The PDK used here is IHP SG13G2 with a modified .lib file: the timing, capacitance and power values were changed, while the .lef, .gds and wire RC files are unchanged. All results below are for the modified .lib, and differ from what the original PDK gives.

$ cat config.mk
export PLATFORM = ihp-sg13g2
export DESIGN_NAME = circuit4_collector
export DESIGN_NICKNAME = d
export VERILOG_FILES = /design/src/rtl/circuit4_pkg.sv /design/src/rtl/circuit4_collector_ctrl.sv /design/src/rtl/circuit4_collector.sv
export SDC_FILE = /design/constraint.sdc
export NUM_CORES = 1
export LEC_CHECK = 0
export BUFFER_PORTS_ARGS = -buffer_cell sg13g2_buf_2
export CELL_PAD_IN_SITES_DETAIL_PLACEMENT = 2
export CELL_PAD_IN_SITES_GLOBAL_PLACEMENT = 2
export CORE_MARGIN = 25
export CORE_UTILIZATION = 37
export CTS_CLUSTER_DIAMETER = 150
export DETAILED_ROUTE_END_ITERATION = 10
export LIB_FILES = /design/modified/sg13g2_stdcell_typ_1p20V_25C.lib
export PLACE_DENSITY = 0.91
export SLEW_MARGIN = 15
export SYNTH_ARGS = -nofsm -noshare
export SYNTH_HDL_FRONTEND = slang
export SYNTH_SLANG_ARGS = --single-unit
export TNS_END_PERCENT = 30
$ cat constraint.sdc
create_clock -name clk -period 1.8 [get_ports clk]
set_input_delay 0 -clock clk [delete_from_list [all_inputs] [get_ports clk]]
set_output_delay 0 -clock clk [all_outputs]
set_load 0.005 [all_outputs]
$ cat src/rtl/circuit4_pkg.sv
// Shared types and constants for the circuit4 capture path.
// No logic; pure declarations.
// Used by the collector control and datapath.
package circuit4_pkg;

  // Samples per frame when the collector is instantiated without overrides.
  localparam int DEPTH_DEF = 8;

  // Width of the completed-frame counter; wraps 255 -> 0.
  localparam int FRAME_CNT_W = 8;

  // COLLECT: accepting samples. FULL: completed frame presented downstream.
  typedef enum logic {
    COLLECT = 1'b0,
    FULL    = 1'b1
  } state_t;

endpackage

$ cat src/rtl/circuit4_collector_ctrl.sv
// Frame FSM and sample index for the circuit4 collector; emits per-bit write enables and strobes.
// Latency: out_valid rises the cycle after the DEPTH-th accepted sample.
// Backpressure: in_ready drops while a frame is held in FULL or while clear is asserted.
module circuit4_collector_ctrl
  import circuit4_pkg::*;
#(
  parameter int DEPTH = DEPTH_DEF,
  parameter int CNT_W = $clog2(DEPTH + 1)
) (
  input  logic             clk,
  input  logic             reset,
  input  logic             clear,
  input  logic             in_valid,
  input  logic             out_ready,
  output logic             in_ready,
  output logic             out_valid,
  output logic             accept,
  output logic             handoff,
  output logic             flush,
  output logic [DEPTH-1:0] wr_en
);

  localparam logic [CNT_W-1:0] LAST_IDX = CNT_W'(DEPTH - 1);

  state_t           state_q, state_d;
  logic [CNT_W-1:0] idx_q, idx_d;

  assign in_ready  = (state_q == COLLECT) && !clear;
  assign out_valid = (state_q == FULL);
  assign accept    = in_valid && in_ready;
  // clear outranks the handoff: an aborted frame is never counted.
  assign handoff   = out_valid && out_ready && !clear;
  assign flush     = clear;

  // State and index registers; reset lands in COLLECT with index 0.
  always_ff @(posedge clk or posedge reset) begin
    if (reset) begin
      state_q <= COLLECT;
      idx_q   <= '0;
    end else begin
      state_q <= state_d;
      idx_q   <= idx_d;
    end
  end

  // Next-state: clear first, then accept (COLLECT only), then handoff (FULL only).
  always_comb begin
    state_d = state_q;
    idx_d   = idx_q;
    if (clear) begin
      state_d = COLLECT;
      idx_d   = '0;
    end else if (accept) begin
      if (idx_q == LAST_IDX) begin
        state_d = FULL;
        idx_d   = '0;
      end else begin
        idx_d = idx_q + CNT_W'(1);
      end
    end else if (handoff) begin
      state_d = COLLECT;
    end
  end

  // One-hot write enable selecting the bit slot for the accepted sample.
  always_comb begin
    wr_en = '0;
    for (int i = 0; i < DEPTH; i++) begin
      wr_en[i] = accept && (idx_q == CNT_W'(i));
    end
  end

endmodule

$ cat src/rtl/circuit4_collector.sv
// Packs DEPTH s0/cout samples into sum/carry words with a running carry popcount.
// Latency: frame presented one cycle after its last sample; handoff takes one FULL cycle.
// Backpressure: frame held stable while out_ready is low; no samples accepted meanwhile.
module circuit4_collector
  import circuit4_pkg::*;
#(
  parameter int DEPTH = DEPTH_DEF,
  parameter int CNT_W = $clog2(DEPTH + 1)
) (
  input  logic                   clk,
  input  logic                   reset,
  input  logic                   clear,
  input  logic                   in_valid,
  output logic                   in_ready,
  input  logic                   s0,
  input  logic                   cout,
  output logic                   out_valid,
  input  logic                   out_ready,
  output logic [DEPTH-1:0]       sum_word,
  output logic [DEPTH-1:0]       carry_word,
  output logic [CNT_W-1:0]       carry_count,
  output logic [FRAME_CNT_W-1:0] frame_cnt
);

  logic             accept;
  logic             handoff;
  logic             flush;
  logic [DEPTH-1:0] wr_en;

  logic [DEPTH-1:0]       sum_q, sum_d;
  logic [DEPTH-1:0]       carry_q, carry_d;
  logic [CNT_W-1:0]       count_q, count_d;
  logic [FRAME_CNT_W-1:0] frame_q, frame_d;

  circuit4_collector_ctrl #(
    .DEPTH (DEPTH),
    .CNT_W (CNT_W)
  ) u_ctrl (
    .clk       (clk),
    .reset     (reset),
    .clear     (clear),
    .in_valid  (in_valid),
    .out_ready (out_ready),
    .in_ready  (in_ready),
    .out_valid (out_valid),
    .accept    (accept),
    .handoff   (handoff),
    .flush     (flush),
    .wr_en     (wr_en)
  );

  // Frame datapath registers; everything returns to zero on reset.
  always_ff @(posedge clk or posedge reset) begin
    if (reset) begin
      sum_q   <= '0;
      carry_q <= '0;
      count_q <= '0;
      frame_q <= '0;
    end else begin
      sum_q   <= sum_d;
      carry_q <= carry_d;
      count_q <= count_d;
      frame_q <= frame_d;
    end
  end

  // Datapath next-state: flush wipes the frame, handoff wipes and counts, accept writes one slot.
  always_comb begin
    sum_d   = sum_q;
    carry_d = carry_q;
    count_d = count_q;
    frame_d = frame_q;
    if (flush) begin
      sum_d   = '0;
      carry_d = '0;
      count_d = '0;
    end else if (handoff) begin
      sum_d   = '0;
      carry_d = '0;
      count_d = '0;
      frame_d = frame_q + FRAME_CNT_W'(1);
    end else if (accept) begin
      for (int i = 0; i < DEPTH; i++) begin
        if (wr_en[i]) begin
          sum_d[i]   = s0;
          carry_d[i] = cout;
        end
      end
      // Slots are written once per frame, so the increment tracks popcount(carry_word).
      count_d = count_q + CNT_W'(cout);
    end
  end

  assign sum_word    = sum_q;
  assign carry_word  = carry_q;
  assign carry_count = count_q;
  assign frame_cnt   = frame_q;

endmodule
$ cat ihp-sg13g2_excerpts/config.mk
# Excerpt of ihp-sg13g2/config.mk
# A value set with ?= is a default, which the design's own settings replace.
export DONT_USE_CELLS += \
sg13g2_lgcp_1 \
sg13g2_sighold \
sg13g2_slgcp_1 \
sg13g2_dfrbp_2
export IO_PLACER_V ?= Metal2
export IO_PLACER_H ?= Metal3
export MIN_ROUTING_LAYER    ?= Metal2
export MAX_ROUTING_LAYER    ?= Metal5
$ cat ihp-sg13g2_excerpts/tech.lef
# Excerpt of ihp-sg13g2/lef/sg13g2_tech.lef
LAYER Metal1
  TYPE ROUTING ;
  DIRECTION HORIZONTAL ;
  PITCH 0.42 ;
  WIDTH 0.16 ;
END Metal1
LAYER Metal2
  TYPE ROUTING ;
  DIRECTION VERTICAL ;
  PITCH 0.48 ;
  WIDTH 0.20 ;
END Metal2
LAYER Metal3
  TYPE ROUTING ;
  DIRECTION HORIZONTAL ;
  PITCH 0.42 ;
  WIDTH 0.20 ;
END Metal3
LAYER Metal4
  TYPE ROUTING ;
  DIRECTION VERTICAL ;
  PITCH 0.48 ;
  WIDTH 0.20 ;
END Metal4
LAYER Metal5
  TYPE ROUTING ;
  DIRECTION HORIZONTAL ;
  PITCH 0.42 ;
  WIDTH 0.20 ;
END Metal5
# Excerpt of ihp-sg13g2/lef/sg13g2_stdcell.lef
SITE CoreSite
  CLASS CORE ;
  SIZE 0.48 BY 3.78 ;
END CoreSite
$ cat ihp-sg13g2_excerpts/setRC.tcl
# Excerpt of ihp-sg13g2/setRC.tcl
# Resistance in kohm and capacitance in pF, per um of wire. Final timing uses extracted values instead.
set_layer_rc -layer Metal2 -resistance 2.53519E-03 -capacitance 1.69121E-04
set_layer_rc -layer Metal3 -resistance 1.54329E-03 -capacitance 1.82832E-04
set_layer_rc -layer Metal4 -resistance 6.31424E-04 -capacitance 1.66454E-04
set_layer_rc -layer Metal5 -resistance 6.84051E-04 -capacitance 8.57431E-05
set_wire_rc -signal -resistance 2.07259E-03 -capacitance 1.73072E-04
set_wire_rc -clock -resistance 2.48603E-03 -capacitance 1.44812E-04
$ cat ihp-sg13g2_excerpts/modified/cells.lib
/* modified .lib (not the original values) */
/* An excerpt, not the whole library; the values are the modified ones that the flow read. It holds,
   for a selection of cell families, the type with the most total area after synthesis of the first
   run. It also covers part of the worst setup path after layout of the first run. Delay tables are
   given for some arcs of that path, cut to the rows and columns near its slews and loads. Further
   tables are examples, with their first few index points only. Everything else is left out. */
/* /design/modified/sg13g2_stdcell_typ_1p20V_25C.lib (modified) */
library (sg13g2_stdcell_typ_1p20V_25C) {
  delay_model : table_lookup;
  capacitive_load_unit (1,pf);
  leakage_power_unit : "1pW";
  time_unit : "1ns";
  voltage_unit : "1V";
  nom_voltage : 1.2;
  power_lut_template (POWER_7x7ds1) {
    variable_1 : input_transition_time;
    variable_2 : total_output_net_capacitance;
  }
  lu_table_template (TIMING_DELAY_7x7ds1) {
    variable_1 : input_net_transition;
    variable_2 : total_output_net_capacitance;
  }
  power_lut_template (passive_POWER_7x1ds1) {
    variable_1 : input_transition_time;
  }
  cell (sg13g2_a21oi_1) {
    area : 9.072;
    cell_leakage_power : 43.5013;
    pin (Y) {
      direction : "output";
      function : "!((A1*A2)+B1)";
      timing () {
        related_pin : "A1";
        timing_sense : negative_unate;
        timing_type : combinational;
        cell_rise (TIMING_DELAY_7x7ds1) {
          index_1 ("0.0186, 0.0966");
          index_2 ("0.001, 0.0234");
          values ( \
            "0.0647361, 0.24661", \
            "0.100254, 0.291404" \
          );
        }
      }
    }
    pin (A1) {
      direction : "input";
      capacitance : 0.00331531;
    }
    pin (A2) {
      direction : "input";
      capacitance : 0.00335444;
    }
    pin (B1) {
      direction : "input";
      capacitance : 0.00316612;
    }
  }
  cell (sg13g2_and2_1) {
    area : 9.072;
    cell_leakage_power : 85.3182;
    pin (X) {
      direction : "output";
      function : "(A*B)";
      timing () {
        related_pin : "A";
        timing_sense : positive_unate;
        timing_type : combinational;
        cell_rise (TIMING_DELAY_7x7ds1) {
          index_1 ("0.0186, 0.0966");
          index_2 ("0.001, 0.0234, 0.039");
          values ( \
            "0.0702754, 0.143187, 0.189512", \
            "0.104396, 0.17834, 0.224584" \
          );
        }
      }
      internal_power () {
        related_pin : "B";
        rise_power (POWER_7x7ds1) {
          index_1 ("0.0186, 0.0966, 0.174");
          index_2 ("0.001, 0.0234");
          values ( \
            "0.00429099, 0.004512", \
            "0.00415561, 0.00435345", \
            "0.00413095, 0.00429587" \
          );
        }
      }
    }
    pin (A) {
      direction : "input";
      capacitance : 0.00294937;
    }
    pin (B) {
      direction : "input";
      capacitance : 0.0029419;
    }
  }
  cell (sg13g2_buf_2) {
    area : 9.072;
    pin (X) {
      direction : "output";
      function : "A";
      timing () {
        related_pin : "A";
        timing_sense : positive_unate;
        timing_type : combinational;
        cell_rise (TIMING_DELAY_7x7ds1) {
          index_1 ("0.0966, 0.174");
          index_2 ("0.001, 0.0468");
          values ( \
            "0.147743, 0.260262", \
            "0.186018, 0.300878" \
          );
        }
        cell_fall (TIMING_DELAY_7x7ds1) {
          index_1 ("0.0966, 0.174, 0.3294");
          index_2 ("0.001, 0.0468");
          values ( \
            "0.153779, 0.253035", \
            "0.191468, 0.293733", \
            "0.244638, 0.354421" \
          );
        }
      }
    }
    pin (A) {
      direction : "input";
      capacitance : 0.00254068;
    }
  }
  cell (sg13g2_buf_8) {
    area : 23.5872;
    cell_leakage_power : 332.491;
    pin (X) {
      direction : "output";
      function : "A";
    }
    pin (A) {
      direction : "input";
      capacitance : 0.00830881;
    }
  }
  cell (sg13g2_dfrbpq_1) {
    area : 48.9888;
    cell_leakage_power : 265.468;
    pin (Q) {
      direction : "output";
      function : "IQ";
    }
    pin (CLK) {
      direction : "input";
      capacitance : 0.00249271;
      internal_power () {
        rise_power (passive_POWER_7x1ds1) {
          index_1 ("0.0186, 0.0966, 0.174");
          values ( \
            "0.00972118, 0.00938124, 0.00940447" \
          );
        }
      }
    }
    pin (D) {
      direction : "input";
      capacitance : 0.00127766;
    }
    pin (RESET_B) {
      direction : "input";
      capacitance : 0.00457799;
    }
    ff (IQ,IQN) {
      clear : "RESET_B'";
      clocked_on : "CLK";
      next_state : "D";
    }
  }
  cell (sg13g2_dfrbpq_2) {
    area : 50.8032;
    pin (Q) {
      direction : "output";
      function : "IQ";
      timing () {
        related_pin : "CLK";
        timing_sense : non_unate;
        timing_type : rising_edge;
        cell_fall (TIMING_DELAY_7x7ds1) {
          index_1 ("0.0186, 0.0966");
          index_2 ("0.001, 0.0468");
          values ( \
            "0.27021, 0.371254", \
            "0.331084, 0.432012" \
          );
        }
      }
    }
    pin (CLK) {
      direction : "input";
      capacitance : 0.00250115;
    }
    pin (D) {
      direction : "input";
      capacitance : 0.00128095;
    }
    pin (RESET_B) {
      direction : "input";
      capacitance : 0.00461765;
    }
    ff (IQ,IQN) {
      clear : "RESET_B'";
      clocked_on : "CLK";
      next_state : "D";
    }
  }
  cell (sg13g2_inv_1) {
    area : 5.4432;
    cell_leakage_power : 46.6224;
    pin (Y) {
      direction : "output";
      function : "!(A)";
      timing () {
        related_pin : "A";
        timing_sense : negative_unate;
        timing_type : combinational;
        cell_rise (TIMING_DELAY_7x7ds1) {
          index_1 ("0.0966, 0.174");
          index_2 ("0.001, 0.0234");
          values ( \
            "0.0517834, 0.165593", \
            "0.0642971, 0.209339" \
          );
        }
      }
    }
    pin (A) {
      direction : "input";
      capacitance : 0.00232263;
    }
  }
  cell (sg13g2_mux2_1) {
    area : 18.144;
    cell_leakage_power : 192.144;
    pin (X) {
      direction : "output";
      function : "(!S*A0)+(S*A1)";
      timing () {
        related_pin : "A0";
        timing_sense : positive_unate;
        timing_type : combinational;
        cell_rise (TIMING_DELAY_7x7ds1) {
          index_1 ("0.0186, 0.0966, 0.174");
          index_2 ("0.001, 0.0234");
          values ( \
            "0.0886492, 0.167891", \
            "0.128499, 0.208114", \
            "0.155616, 0.236233" \
          );
        }
      }
      internal_power () {
        related_pin : "S";
        rise_power (POWER_7x7ds1) {
          index_1 ("0.0186, 0.0966");
          index_2 ("0.001, 0.0234, 0.039");
          values ( \
            "0.00544606, 0.00567442, 0.00569092", \
            "0.00539126, 0.00560804, 0.00564308" \
          );
        }
      }
    }
    pin (A0) {
      direction : "input";
      capacitance : 0.00269713;
    }
    pin (A1) {
      direction : "input";
      capacitance : 0.00279807;
    }
    pin (S) {
      direction : "input";
      capacitance : 0.0048988;
    }
  }
  cell (sg13g2_nand4_1) {
    area : 10.8864;
    cell_leakage_power : 60.4374;
    pin (Y) {
      direction : "output";
      function : "!(A*B*C*D)";
      timing () {
        related_pin : "A";
        timing_sense : negative_unate;
        timing_type : combinational;
        cell_rise (TIMING_DELAY_7x7ds1) {
          index_1 ("0.0186, 0.0966, 0.174");
          index_2 ("0.001, 0.0234, 0.039");
          values ( \
            "0.0305249, 0.101643, 0.150068", \
            "0.0588283, 0.150078, 0.199965", \
            "0.0728802, 0.188702, 0.244153" \
          );
        }
      }
    }
    pin (A) {
      direction : "input";
      capacitance : 0.00324426;
    }
    pin (B) {
      direction : "input";
      capacitance : 0.00340168;
    }
    pin (C) {
      direction : "input";
      capacitance : 0.00342285;
    }
    pin (D) {
      direction : "input";
      capacitance : 0.00338925;
    }
  }
  cell (sg13g2_nor4_1) {
    area : 10.8864;
    cell_leakage_power : 58.8595;
    pin (Y) {
      direction : "output";
      function : "!(A+B+C+D)";
      timing () {
        related_pin : "A";
        timing_sense : negative_unate;
        timing_type : combinational;
        cell_rise (TIMING_DELAY_7x7ds1) {
          index_1 ("0.0186, 0.0966, 0.174");
          index_2 ("0.001, 0.0234");
          values ( \
            "0.16917, 0.558599", \
            "0.206095, 0.596663", \
            "0.230698, 0.624854" \
          );
        }
      }
    }
    pin (A) {
      direction : "input";
      capacitance : 0.00313609;
    }
    pin (B) {
      direction : "input";
      capacitance : 0.00315315;
    }
    pin (C) {
      direction : "input";
      capacitance : 0.00312095;
    }
    pin (D) {
      direction : "input";
      capacitance : 0.00297422;
    }
  }
  cell (sg13g2_o21ai_1) {
    area : 9.072;
    cell_leakage_power : 83.5824;
    pin (Y) {
      direction : "output";
      function : "!((A1+A2)*B1)";
      timing () {
        related_pin : "A1";
        timing_sense : negative_unate;
        timing_type : combinational;
        cell_rise (TIMING_DELAY_7x7ds1) {
          index_1 ("0.0186, 0.0966, 0.174");
          index_2 ("0.001, 0.0234");
          values ( \
            "0.102267, 0.342149", \
            "0.145883, 0.391729", \
            "0.174243, 0.43416" \
          );
        }
      }
    }
    pin (A1) {
      direction : "input";
      capacitance : 0.00273096;
    }
    pin (A2) {
      direction : "input";
      capacitance : 0.00270589;
    }
    pin (B1) {
      direction : "input";
      capacitance : 0.0025998;
    }
  }
  cell (sg13g2_or2_1) {
    area : 9.072;
    cell_leakage_power : 60.8944;
    pin (X) {
      direction : "output";
      function : "(A+B)";
      timing () {
        related_pin : "A";
        timing_sense : positive_unate;
        timing_type : combinational;
        cell_fall (TIMING_DELAY_7x7ds1) {
          index_1 ("0.0186, 0.0966");
          index_2 ("0.001, 0.0234");
          values ( \
            "0.15022, 0.254949", \
            "0.197783, 0.303844" \
          );
        }
      }
    }
    pin (A) {
      direction : "input";
      capacitance : 0.00251812;
    }
    pin (B) {
      direction : "input";
      capacitance : 0.00234306;
    }
  }
  cell (sg13g2_xnor2_1) {
    area : 14.5152;
    cell_leakage_power : 93.4882;
    pin (Y) {
      direction : "output";
      function : "!(A^B)";
      timing () {
        related_pin : "A";
        timing_sense : non_unate;
        timing_type : combinational;
        cell_rise (TIMING_DELAY_7x7ds1) {
          index_1 ("0.0186, 0.0966");
          index_2 ("0.001, 0.0234, 0.039");
          values ( \
            "0.0766985, 0.262845, 0.389649", \
            "0.115532, 0.308202, 0.435519" \
          );
        }
      }
    }
    pin (A) {
      direction : "input";
      capacitance : 0.00528448;
    }
    pin (B) {
      direction : "input";
      capacitance : 0.00478301;
    }
  }
}
Results with the modified .lib:
Word-level counts from Yosys, hierarchy flattened:

Cells that the tools add are included.

* reduce and logical (&&, ||, !) cells: 34
* bitwise gates (word level): 2
* mux-type cells: 32
* add/subtract/negate cells: 3
* equality and inequality tests: 8

Operators with widths (number)
* $mux W8: 6
* $reduce_bool A3 Y1: 9
* $mux W4: 6
* $mux W1: 20
* $reduce_and A2 Y1: 10
* $eq A4 B3 Y1 const B: 4
* $logic_and A1 B1 Y1: 12
* $add A8 B1 Y8 const B: 1
* $eq A4 B2 Y1 const B: 2
* $add A4 B1 Y4: 1
* $add A4 B1 Y4 const B: 1
* $eq A4 B1 Y1 const B: 1
* $logic_not A4 Y1: 1
* $ne A3 B3 Y1 const B: 1
* $not A1 Y1: 2
* $reduce_bool A2 Y1: 1
* $logic_not A1 Y1: 1

* logic and storage cells: 99
* register bits after elaboration: 33

Depth between registers and ports, before layout:

Gate-level depths: netlist of the first run.

* word-level depth: 8
* depth in mapped cells: 5
* mapped depth without buffers: 4

Modules after synthesis:

From an unflattened synthesis of the first run, not the netlist that was laid out.

* cells, all modules: 167
* area, all modules: 2859.5 sq um

By module, submodules not included
* circuit4_collector: times used 1, seq. area each 1371.7 sq um, cells an instance 127, area each 2306.1 sq um
* circuit4_collector_ctrl: times used 1, seq. area each 244.9 sq um, cells an instance 40, area each 553.4 sq um

Worst setup path before layout of the first run:

OpenSTA, ideal clock, no wires.

* kind: reg2reg
* start point: reg u_ctrl.state_q (netlist: u_ctrl.out_valid)
* end point: reg carry_q[4] (netlist: carry_word[4])
* setup slack: 0.409 ns
* setup time: 0.200 ns
* data arrival time: 1.192 ns
* data required time: 1.600 ns
* stages on the path, launching flop included: 5
* buffers on the path: 1
* cells stage by stage: dfrbpq_1 -> buf_8 -> nor4_1 -> and3_1 -> mux2_1

* cells in the longest elaborated chain, start to end: 6
* elaborated cells between the ends (all ways): 11

Ends and longest elaborated chain
* start: declaration: line circuit4_collector_ctrl.sv:25 `state_t state_q, state_d;`
* start signal: assignment: line circuit4_collector_ctrl.sv:41 `state_q <= state_d;`
* $not A1 Y1: line circuit4_collector_ctrl.sv:28 `assign in_ready = (state_q == COLLECT) && !clear;`
* $logic_and A1 B1 Y1: line circuit4_collector_ctrl.sv:28
* $logic_and A1 B1 Y1: line circuit4_collector_ctrl.sv:30 `assign accept = in_valid && in_ready;`
* $logic_and A1 B1 Y1: line circuit4_collector_ctrl.sv:69 `wr_en[i] = accept && (idx_q == CNT_W'(i));`
* $reduce_bool A3 Y1 (no line)
* $reduce_and A2 Y1 (no line)
* end signal: assignment: line circuit4_collector.sv:61 `carry_q <= carry_d;`
* end: declaration: line circuit4_collector.sv:31 `logic [DEPTH-1:0] carry_q, carry_d;`

Parallel ways exist; a longest one is shown, timed or not.
A chain may end at the register's enable or synchronous reset.

Worst setup path after layout of the first run:

* start point: reg u_ctrl.state_q (netlist: u_ctrl.out_valid)
* end point: out in_ready

* cells in the longest elaborated chain, start to end: 2

Ends and longest elaborated chain
* $not A1 Y1: line circuit4_collector_ctrl.sv:28
* $logic_and A1 B1 Y1: line circuit4_collector_ctrl.sv:28
* end: declaration: line circuit4_collector.sv:14 `output logic in_ready,`

No other way between the ends.

The excerpt's cells in the synthesized netlist of the first run:

Cells by type
* dfrbpq_1: number 33, total area 1616.6 sq um
* mux2_1: number 17, total area 308.4 sq um
* and2_1: number 21, total area 190.5 sq um
* buf_8: number 4, total area 94.3 sq um
* nand4_1: number 8, total area 87.1 sq um
* xnor2_1: number 6, total area 87.1 sq um
* nor4_1: number 6, total area 65.3 sq um
* inv_1: number 9, total area 49.0 sq um
* a21oi_1: number 5, total area 45.4 sq um
* o21ai_1: number 3, total area 27.2 sq um
* or2_1: number 3, total area 27.2 sq um
* buf_2: number 1, total area 9.1 sq um
* types not in the excerpt (15): number 36, total area 384.7 sq um
* total: number 152, total area 2991.9 sq um

Cell delays on the worst setup path of the routed design of the first run:

Extracted parasitics: loads include the wires, and delays are computed at the effective capacitance, not at the whole load.

* kind: reg2out
* launch clock arrival: 0.3836 ns

Arcs
* dfrbpq_2: pins CLK->Q, edge in and out rise->fall, input wire delay 0.0000 ns, slew at the input 0.0665 ns, fanout 8, load capacitance 0.0365 pF, arc delay 0.3854 ns
* buf_2: pins A->X, edge in and out fall->fall, input wire delay 0.0001 ns, slew at the input 0.1107 ns, fanout 5, load capacitance 0.0224 pF, arc delay 0.2073 ns
* or2_1: pins A->X, edge in and out fall->fall, input wire delay 0.0002 ns, slew at the input 0.0760 ns, fanout 5, load capacitance 0.0184 pF, arc delay 0.2672 ns
* inv_1: pins A->Y, edge in and out fall->rise, input wire delay 0.0002 ns, slew at the input 0.1194 ns, fanout 3, load capacitance 0.0197 pF, arc delay 0.1581 ns
* buf_2: pins A->X, edge in and out rise->rise, input wire delay 0.0001 ns, slew at the input 0.1381 ns, fanout 1, load capacitance 0.0086 pF, arc delay 0.1871 ns

* data arrival time: 1.5894 ns
* data required time: 1.8000 ns
* setup slack: 0.2106 ns

Results with the modified .lib:
==> results of run 1 <==
kinds of logic after synthesis:
family	count (synthesis)	share of synthesized area
mux	17	0.103
flops	33	0.540
buf+inv	16	0.0606
xor+xnor	10	0.0485
compound gates	10	0.0334
simple gates	66	0.214
power by group:
part	internal, mW	switching [mW]
clock network	0.212	0.178
registers	0.943	0.0506
logic	0.0694	0.109
per-stage QoR:
stage / hold WS [ns] / instance area, sq um
2_1_floorplan: 0.170 / 2990
3_3_place_gp: 0.324 / 3290
3_5_place_dp: 0.339 / 3290
4_1_cts: 0.0197 / 3520
5_1_grt: 0.0380 / 3560
6_report: 0.0508 / 3560
final cells by class:
cell class              instances  area [sq um]
fillers                       506          4200
flip-flops and latches         33          1620
multi-input cells             103          1190
repair buffers                 58           508
clock buffers                  16           194
inverters                       9          49.0
worst paths after layout:
check	depth (start not counted)	slack, ns	from	endpoint
min	4	0.05	out_ready	carry_count[0]$_DFFE_PP0P_
max reg2reg	4	0.23	u_ctrl.out_valid$_DFFE_PP0P_	frame_cnt[3]$_DFFE_PP0P_
max	4	0.21	u_ctrl.out_valid$_DFFE_PP0P_	in_ready
min in group asynchronous	2	0.15	reset	frame_cnt[0]$_DFFE_PP0P_
max in group asynchronous	4	1.07	reset	sum_word[0]$_DFFE_PP0P_
min reg2reg	1	0.47	frame_cnt[7]$_DFFE_PP0P_	frame_cnt[7]$_DFFE_PP0P_
repair_timing:
action / 4_1_cts / 5_1_grt
endpoints found under the hold margin: 5 / 0
setup buffers: 0 / 5
resized for setup: 0 / 2
hold buffers: 2 / 0
setup endpoints to repair: 0 / 5
routing by layer:
layer   vias to the layer above  GRT usage  routed length, um
Metal1                      680          -                  -
Metal5                        -          0                  0
Metal3                       10     0.0696               2720
Metal4                        0          0                 70
Metal2                      646      0.130               4020
state kept, by name (all words and copies together), names as in the netlist:
| signal | count |
|---|---|
| carry_count | 4 |
| carry_word | 8 |
| frame_cnt | 8 |
| sum_word | 8 |
| u_ctrl.idx_q | 4 |
| u_ctrl.out_valid | 1 |
layout by cell type, fill, tap and decap left out, types with 2 or more instances in the layout:
cell type and n:
sg13g2_inv_1 9, sg13g2_nor2b_1 3, sg13g2_o21ai_1 3, sg13g2_nand3b_1 4
sg13g2_nor2_1 5, sg13g2_xor2_1 4, sg13g2_nand2b_1 2, sg13g2_a21oi_1 5
sg13g2_nor4_1 6, sg13g2_mux2_1 17, sg13g2_dlygate4sd3_1 2, sg13g2_nand2_1 3
sg13g2_or2_1 3, sg13g2_dfrbpq_1 32, sg13g2_buf_1 18, sg13g2_nand3_1 3
sg13g2_buf_4 9, sg13g2_nand4_1 8, sg13g2_xnor2_1 6, sg13g2_nor3_1 4
sg13g2_and2_1 21, sg13g2_buf_2 45
worst max-delay path: stages, from the launching register on:
cell and delay (ns):
sg13g2_dfrbpq_2 0.39, sg13g2_buf_2 0.21, sg13g2_or2_1 0.27, sg13g2_inv_1 0.16
sg13g2_buf_2 0.19
==> impl_metrics.sql, run 1 <==
INSERT INTO impl_metrics (metric_group, metric, value, unit) VALUES
('run_status', 'status', 'finished clean', ''),
('sta', 'finalWorstSetupSlack', '0.211', 'ns'),
('placement', 'placedCellCount', '196', ''),
('routing', 'post_drt_wl_per_cell', '31.1', 'um'),
('power', 'total_leakage_power', '151', 'nW'),
('sta', 'worst-slew-pin-transition', '0.419', 'ns'),
('sta', 'timing.fmax', '629', 'MHz'),
('critical_path', 'critical_path.startpoint_type', 'register', ''),
('yosys', 'synth-main-ff-cell', 'sg13g2_dfrbpq_1', ''),
('yosys', 'synthesis.area_per_instance', '19.7', 'sq um'),
('power', 'power_density', '438', 'nW/um^2'),
('die', 'chipWidth', '140', 'um'),
('yosys', 'postSynthCellCount', '152', ''),
('clock_network', 'clk-insertion-delay-late', '0.39', 'ns'),
('clock_network', 'cts_root_buf', 'sg13g2_buf_4', ''),
('yosys', 'synthesis.nets', '159', ''),
('clock_network', 'htree_num_levels', '3', ''),
('clock_network', 'cts.reportedPaths.clkPinSlew', '0.07', 'ns'),
('routing', 'drtAntennaViolNets', '0', ''),
('yosys', 'synth.most_common_cell', 'sg13g2_dfrbpq_1', ''),
('clock_network', 'clk_path_buf_depth', '2', ''),
('cells_and_area', 'antenna_diode_count', '0', ''),
('routing', 'avgViaCountPerCell', '6.10', ''),
('cells_and_area', 'finalNonFillerCells', '219', ''),
('routing', 'drt-total-wl', '6.80', 'mm'),
('placement', 'pre_cts_slack', '0.180', 'ns'),
('grt', 'first_pass_grt_wire_length', '10.2', 'mm'),
('grt', 'grt_max_degree', '9', ''),
('min_path', 'hp-class', 'input pin to register', ''),
('routing', 'num_vias', '1336', ''),
('die', 'design.portCount', '37', ''),
('die', 'core', '7760', 'sq um'),
('cells_and_area', 'utilization', '0.459', ''),
('routing', 'detailedRoute.firstIterationViolations', '73', ''),
('sta', 'report.final.setup_viol', '0', ''),
('sta', 'period_minus_slack', '1.59', 'ns'),
('critical_path', 'data_required_time_at_the_worst_endpoint', '1.80', 'ns'),
('sta', 'maxSlewHeadroom', '0.833', ''),
('die', 'core.rowCount', '23', ''),
('sta', 'setup-tns-final', '0', 'ns'),
('sta', 'final.setup_skew', '0.0141', 'ns'),
('critical_path', 'critPathArrivalTime', '1.59', 'ns'),
('routing', 'drt_pass1_iterations', '4', ''),
('placement', 'dp.final_hpwl', '4.91', 'mm'),
('yosys', 'mappedNetlistArea', '2990', 'sq um'),
('routing', 'remaining_drc_errors', '0', ''),
('die', 'floorplan.initialDensity', '0.385', ''),
('clock_network', 'cts-buffers-inserted', '9', ''),
('grt', 'number_of_antenna_violations_at_the_first_check_in_global_routing', '0', ''),
('sta', 'layout_worst_path_cycle_share', '0.883', ''),
('yosys', 'synth_seq_area_share', '0.540', ''),
('clock_network', 'cts_tree', 'built', ''),
('cells_and_area', 'final_layout_size_suffix_gt1_frac', '0.260', ''),
('placement', 'finalWeightedCongestion', '0.506', ''),
('placement', 'io_buffers', '36', ''),
('clock_network', 'clock_sinks', '33', ''),
('die', 'floorplan.die.height', '140', 'um'),
('grt', 'grt_remaining_overflow', '0', ''),
('yosys', 'synth_seq_cells', '33', ''),
('yosys', 'yosys.cell_types.count', '27', ''),
('grt', 'first_global_vias', '1431', ''),
('cells_and_area', 'layout.nets', '221', ''),
('critical_path', 'timing.critical_path.to_type', 'primary output', ''),
('sta', 'report.final.hold_viol_count', '0', ''),
('yosys', 'yosys_warnings', '1', ''),
('die', 'dieArea', '19600', 'sq um'),
('sta', 'grt_setup_unrepaired', 'no', ''),
('yosys', 'yosys_top_cell_area_share', '0.540', ''),
('cells_and_area', 'synthToLayoutAreaGrowth', '19.1', '%'),
('yosys', 'synth.area.top_cells', 'sg13g2_dfrbpq_1, sg13g2_mux2_1, sg13g2_and2_1', ''),
('die', 'tap_cells', '0', ''),
('power', 'finalPower', '1.56', 'mW'),
('critical_path', 'path_max_fanout', '8', ''),
('sta', 'timing.final.max_slew_violations', '0', ''),
('run', 'max_cap_violations', '0', ''),
('grt', 'grt_util_all_layers', '0.0481', ''),
('sta', 'fanout_violations', '0', ''),
('yosys', 'synth_common_cells', 'sg13g2_dfrbpq_1, sg13g2_and2_1, sg13g2_mux2_1', ''),
('power', 'power.ir.vdd_worst', '0.00333', 'V'),
('critical_path', 'path_class', 'register to primary output', ''),
('yosys', 'library_cell_with_the_largest_summed_area_after_synthesis', 'sg13g2_dfrbpq_1', '');
(Power assumes the default switching activity.)
==> inputs of run 2 (changes only) <==
--- a/config.mk
+++ b/config.mk
@@ -9,7 +9,7 @@
 export CELL_PAD_IN_SITES_DETAIL_PLACEMENT = 2
 export CELL_PAD_IN_SITES_GLOBAL_PLACEMENT = 2
 export CORE_MARGIN = 25
-export CORE_UTILIZATION = 37
+export CORE_UTILIZATION = 35
 export CTS_CLUSTER_DIAMETER = 150
 export DETAILED_ROUTE_END_ITERATION = 10
 export LIB_FILES = /design/modified/sg13g2_stdcell_typ_1p20V_25C.lib
@@ -17,5 +17,6 @@
 export SLEW_MARGIN = 15
 export SYNTH_ARGS = -nofsm -noshare
 export SYNTH_HDL_FRONTEND = slang
+export SYNTH_HIERARCHICAL = 1
 export SYNTH_SLANG_ARGS = --single-unit
 export TNS_END_PERCENT = 30
Results with the modified .lib:
==> run 2 against run 1 <==
Effect of this change:
- power down 15%
- non-clock buffer count up 5
- register-to-register slack worse by 0.16 ns
- area after synthesis down 4.4%
- sequential share of layout area down 0.18 points
- clock power down 1%
==> impl_metrics.sql, run 2 <==
INSERT INTO impl_metrics (metric_group, metric, value, unit) VALUES
('run_status', 'status', 'finished clean', ''),
('yosys', 'postSynthCellCount', '167', ''),
('cells_and_area', 'non_filler_cell_area_final', '3580', 'sq um'),
('yosys', 'synth.most_common_cell', 'sg13g2_dfrbpq_1', ''),
('die', 'dieArea', '19700', 'sq um'),
('yosys', 'yosys_top_cell_area_share', '0.565', ''),
('power', 'p_int', '1.10', 'mW'),
('routing', 'post_drt_wl_per_cell', '27.6', 'um'),
('routing', 'avgViaCountPerCell', '5.71', ''),
('routing', 'detailedRoute.firstIterationViolations', '78', ''),
('critical_path', 'timing.critical_path.max_delay_family', 'simple AND/OR/NAND/NOR gates', ''),
('critical_path', 'cpMaxStageDelayCell', 'sg13g2_dfrbpq_2', ''),
('cells_and_area', 'mostFrequentLayoutCells', 'sg13g2_buf_2, sg13g2_dfrbpq_1, sg13g2_nand2_1', ''),
('die', 'floorplan.die.height', '140', 'um'),
('sta', 'period_minus_slack', '1.73', 'ns'),
('power', 'swShare', '0.168', ''),
('clock_network', 'cts-buffers-inserted', '9', ''),
('sta', 'report.final.hold_viol_count', '0', ''),
('yosys', 'yosys_warnings', '4', ''),
('cells_and_area', 'antenna_diode_count', '0', ''),
('sta', 'maxSlewHeadroom', '0.853', ''),
('grt', 'grt_max_degree', '9', ''),
('sta', 'timing.final.max_slew_violations', '0', ''),
('grt', 'first_global_vias', '1485', ''),
('yosys', 'synth_seq_area_share', '0.565', ''),
('cells_and_area', 'finalNonFillerCells', '238', ''),
('yosys', 'synthesis.nets', '174', ''),
('clock_network', 'clk-insertion-delay-late', '0.39', 'ns'),
('clock_network', 'htree_num_levels', '3', ''),
('clock_network', 'cts_root_buf', 'sg13g2_buf_4', ''),
('placement', 'placedCellCount', '213', ''),
('clock_network', 'clk_path_buf_depth', '2', ''),
('sta', 'fanout_violations', '0', ''),
('routing', 'remaining_drc_errors', '0', ''),
('critical_path', 'critical_path.cell_chain', 'nor2_2, nand4_1, buf_1, nor2_1, nand2_1, nand2_1, a21oi_1', ''),
('run', 'max_cap_violations', '0', ''),
('critical_path', 'path_class', 'register to register', ''),
('critical_path', 'critical_path.startpoint_type', 'register', ''),
('cells_and_area', 'utilization', '0.458', ''),
('placement', 'finalWeightedCongestion', '0.495', ''),
('clock_network', 'cts.reportedPaths.clkPinSlew', '0.07', 'ns'),
('sta', 'setup-tns-final', '0', 'ns'),
('yosys', 'yosys.cell_types.count', '22', ''),
('sta', 'finalWorstSetupSlack', '0.0699', 'ns'),
('placement', 'pre_cts_slack', '-0.0377', 'ns'),
('yosys', 'mappedNetlistArea', '2860', 'sq um'),
('yosys', 'synth_seq_cells', '33', ''),
('critical_path', 'timing.critical_path.to_type', 'register', ''),
('power', 'power_density', '371', 'nW/um^2'),
('placement', 'post_dp_cell_area', '3260', 'sq um'),
('critical_path', 'timing.critical_path.slowest_cell_delay', '0.36', 'ns'),
('power', 'seq_power_share', '0.661', ''),
('power', 'finalPower', '1.33', 'mW'),
('critical_path', 'critical_path.n_buffers_inverters', '1', ''),
('cells_and_area', 'final_layout_size_suffix_gt1_frac', '0.265', ''),
('die', 'chipWidth', '140', 'um'),
('cells_and_area', 'final_common_cell', 'sg13g2_buf_2', ''),
('yosys', 'synthesis.area_per_instance', '17.1', 'sq um'),
('sta', 'report.final.setup_viol', '0', ''),
('grt', 'first_pass_grt_wire_length', '9.96', 'mm'),
('cells_and_area', 'synthToLayoutAreaGrowth', '25.1', '%'),
('power', 'power.ir.vdd_worst', '0.00299', 'V'),
('die', 'core.rowCount', '23', ''),
('power', 'switching_power', '0.224', 'mW'),
('die', 'design.portCount', '37', ''),
('power', 'total_leakage_power', '150', 'nW'),
('yosys', 'library_cell_with_the_largest_summed_area_after_synthesis', 'sg13g2_dfrbpq_1', ''),
('grt', 'number_of_antenna_violations_at_the_first_check_in_global_routing', '0', ''),
('routing', 'drt-total-wl', '6.58', 'mm'),
('sta', 'grt_setup_unrepaired', 'yes', ''),
('yosys', 'synth.area.top_cells', 'sg13g2_dfrbpq_1, sg13g2_nand2_1, sg13g2_a21oi_1', ''),
('critical_path', 'path_max_fanout', '5', ''),
('placement', 'io_buffers', '36', ''),
('grt', 'grt_util_all_layers', '0.0470', ''),
('sta', 'worst-slew-pin-transition', '0.369', 'ns'),
('placement', 'dp.final_hpwl', '4.97', 'mm'),
('routing', 'num_vias', '1358', ''),
('sta', 'final.hold.worst_slack', '0.0219', 'ns'),
('clock_network', 'cts_tree', 'built', ''),
('routing', 'drt_pass1_iterations', '4', ''),
('yosys', 'synth-main-ff-cell', 'sg13g2_dfrbpq_1', ''),
('grt', 'grt_remaining_overflow', '0', ''),
('die', 'floorplan.initialDensity', '0.366', ''),
('critical_path', 'critPathArrivalTime', '1.91', 'ns'),
('critical_path', 'data_required_time_at_the_worst_endpoint', '1.98', 'ns'),
('sta', 'final.setup_skew', '0.00655', 'ns'),
('power', 'power_frac_clock', '0.291', ''),
('clock_network', 'clock_sinks', '33', ''),
('routing', 'drtAntennaViolNets', '0', ''),
('cells_and_area', 'layout.nets', '240', ''),
('critical_path', 'cp_most_frequent_cell', 'sg13g2_nand2_1', ''),
('min_path', 'hp-class', 'input pin to register', ''),
('die', 'core', '7800', 'sq um'),
('sta', 'layout_worst_path_cycle_share', '0.961', ''),
('yosys', 'synth_common_cells', 'sg13g2_dfrbpq_1, sg13g2_nand2_1, sg13g2_a21oi_1, sg13g2_nand3_1, sg13g2_nor2_1', ''),
('sta', 'timing.fmax', '578', 'MHz'),
('die', 'tap_cells', '0', ''),
('power', 'power_frac_comb', '0.048', '');
run 2: cell count changes after synthesis, moves of 3 or more:
cell             change
sg13g2_nand2_1      +24
sg13g2_and2_1       -19
sg13g2_mux2_1       -17
sg13g2_nand3_1      +16
sg13g2_a21oi_1      +14
sg13g2_nor2_1        +9
sg13g2_nor4_1        -6
sg13g2_buf_1         +5
sg13g2_nand4_1       -4
sg13g2_xor2_1        +4
sg13g2_buf_8         -3
sg13g2_nand2b_1      +3
sg13g2_or2_1         -3
run 2: layout make-up:
class / instances / area (sq um)
Timing Repair Buffer: 63 / 582
Multi-Input combinational cell: 119 / 1140
Fill cell: 515 / 4230
Sequential cell: 33 / 1620
Inverter: 7 / 38.1
Clock buffer: 16 / 194
run 2: logic make-up after synthesis:
family          synth area share
compound gates            0.0698
xor+xnor                  0.0660
buf+inv                   0.0406
flops                      0.565
simple gates               0.258
run 2: final timing paths:
kind                                              start                           to  slack, ns  cells past startpoint
max                        u_ctrl/out_valid$_DFFE_PP0P_      sum_word[7]$_DFFE_PP0P_       0.07                      7
min                                                cout   carry_count[0]$_DFFE_PP0P_       0.02                      4
max reg2reg                u_ctrl/out_valid$_DFFE_PP0P_      sum_word[7]$_DFFE_PP0P_       0.07                      7
min reg2reg                 u_ctrl/idx_q[3]$_DFFE_PP0P_  u_ctrl/idx_q[3]$_DFFE_PP0P_       0.45                      2
max in group asynchronous                         reset   carry_count[3]$_DFFE_PP0P_       1.12                      3
min in group asynchronous                         reset  u_ctrl/idx_q[3]$_DFFE_PP0P_       0.11                      2
run 2: what timing repair did:
| item | 4_1_cts | 5_1_grt |
|---|---|---|
| endpoints found under the hold margin | 5 | 0 |
| hold buffers | 3 | 0 |
| setup buffers | 2 | 4 |
| endpoints found under the setup margin | 3 | 24 |
| resized for setup | 0 | 7 |
| pin swaps | 1 | 2 |
run 2: tightest hold or removal path, stage by stage:
cell and delay (ns):
sg13g2_buf_2 0.12, sg13g2_nand2_1 0.06, sg13g2_xor2_1 0.11, sg13g2_nor2_1 0.07
run 2: power by group through the flow:
stage | logic, mW | clock network [mW] | registers [mW]
final | 0.0637 | 0.386 | 0.877
after global routing | 0.0715 | 0.429 | 0.876
after CTS | 0.0620 | 0.398 | 0.876
after detailed placement | 0.0572 | 0 | 0.893
after global placement | 0.0545 | 0 | 0.893
after floorplan | 0.0337 | 0 | 0.892
run 2: routing by layer:
layer / up-vias / routed length, um / global-route usage / part of all wire
Metal1: 723 / - / - / -
Metal4: 0 / 58 / 0 / 0.0088
Metal2: 623 / 3860 / 0.127 / 0.59
Metal5: - / 0 / 0 / 0
Metal3: 12 / 2660 / 0.0684 / 0.40
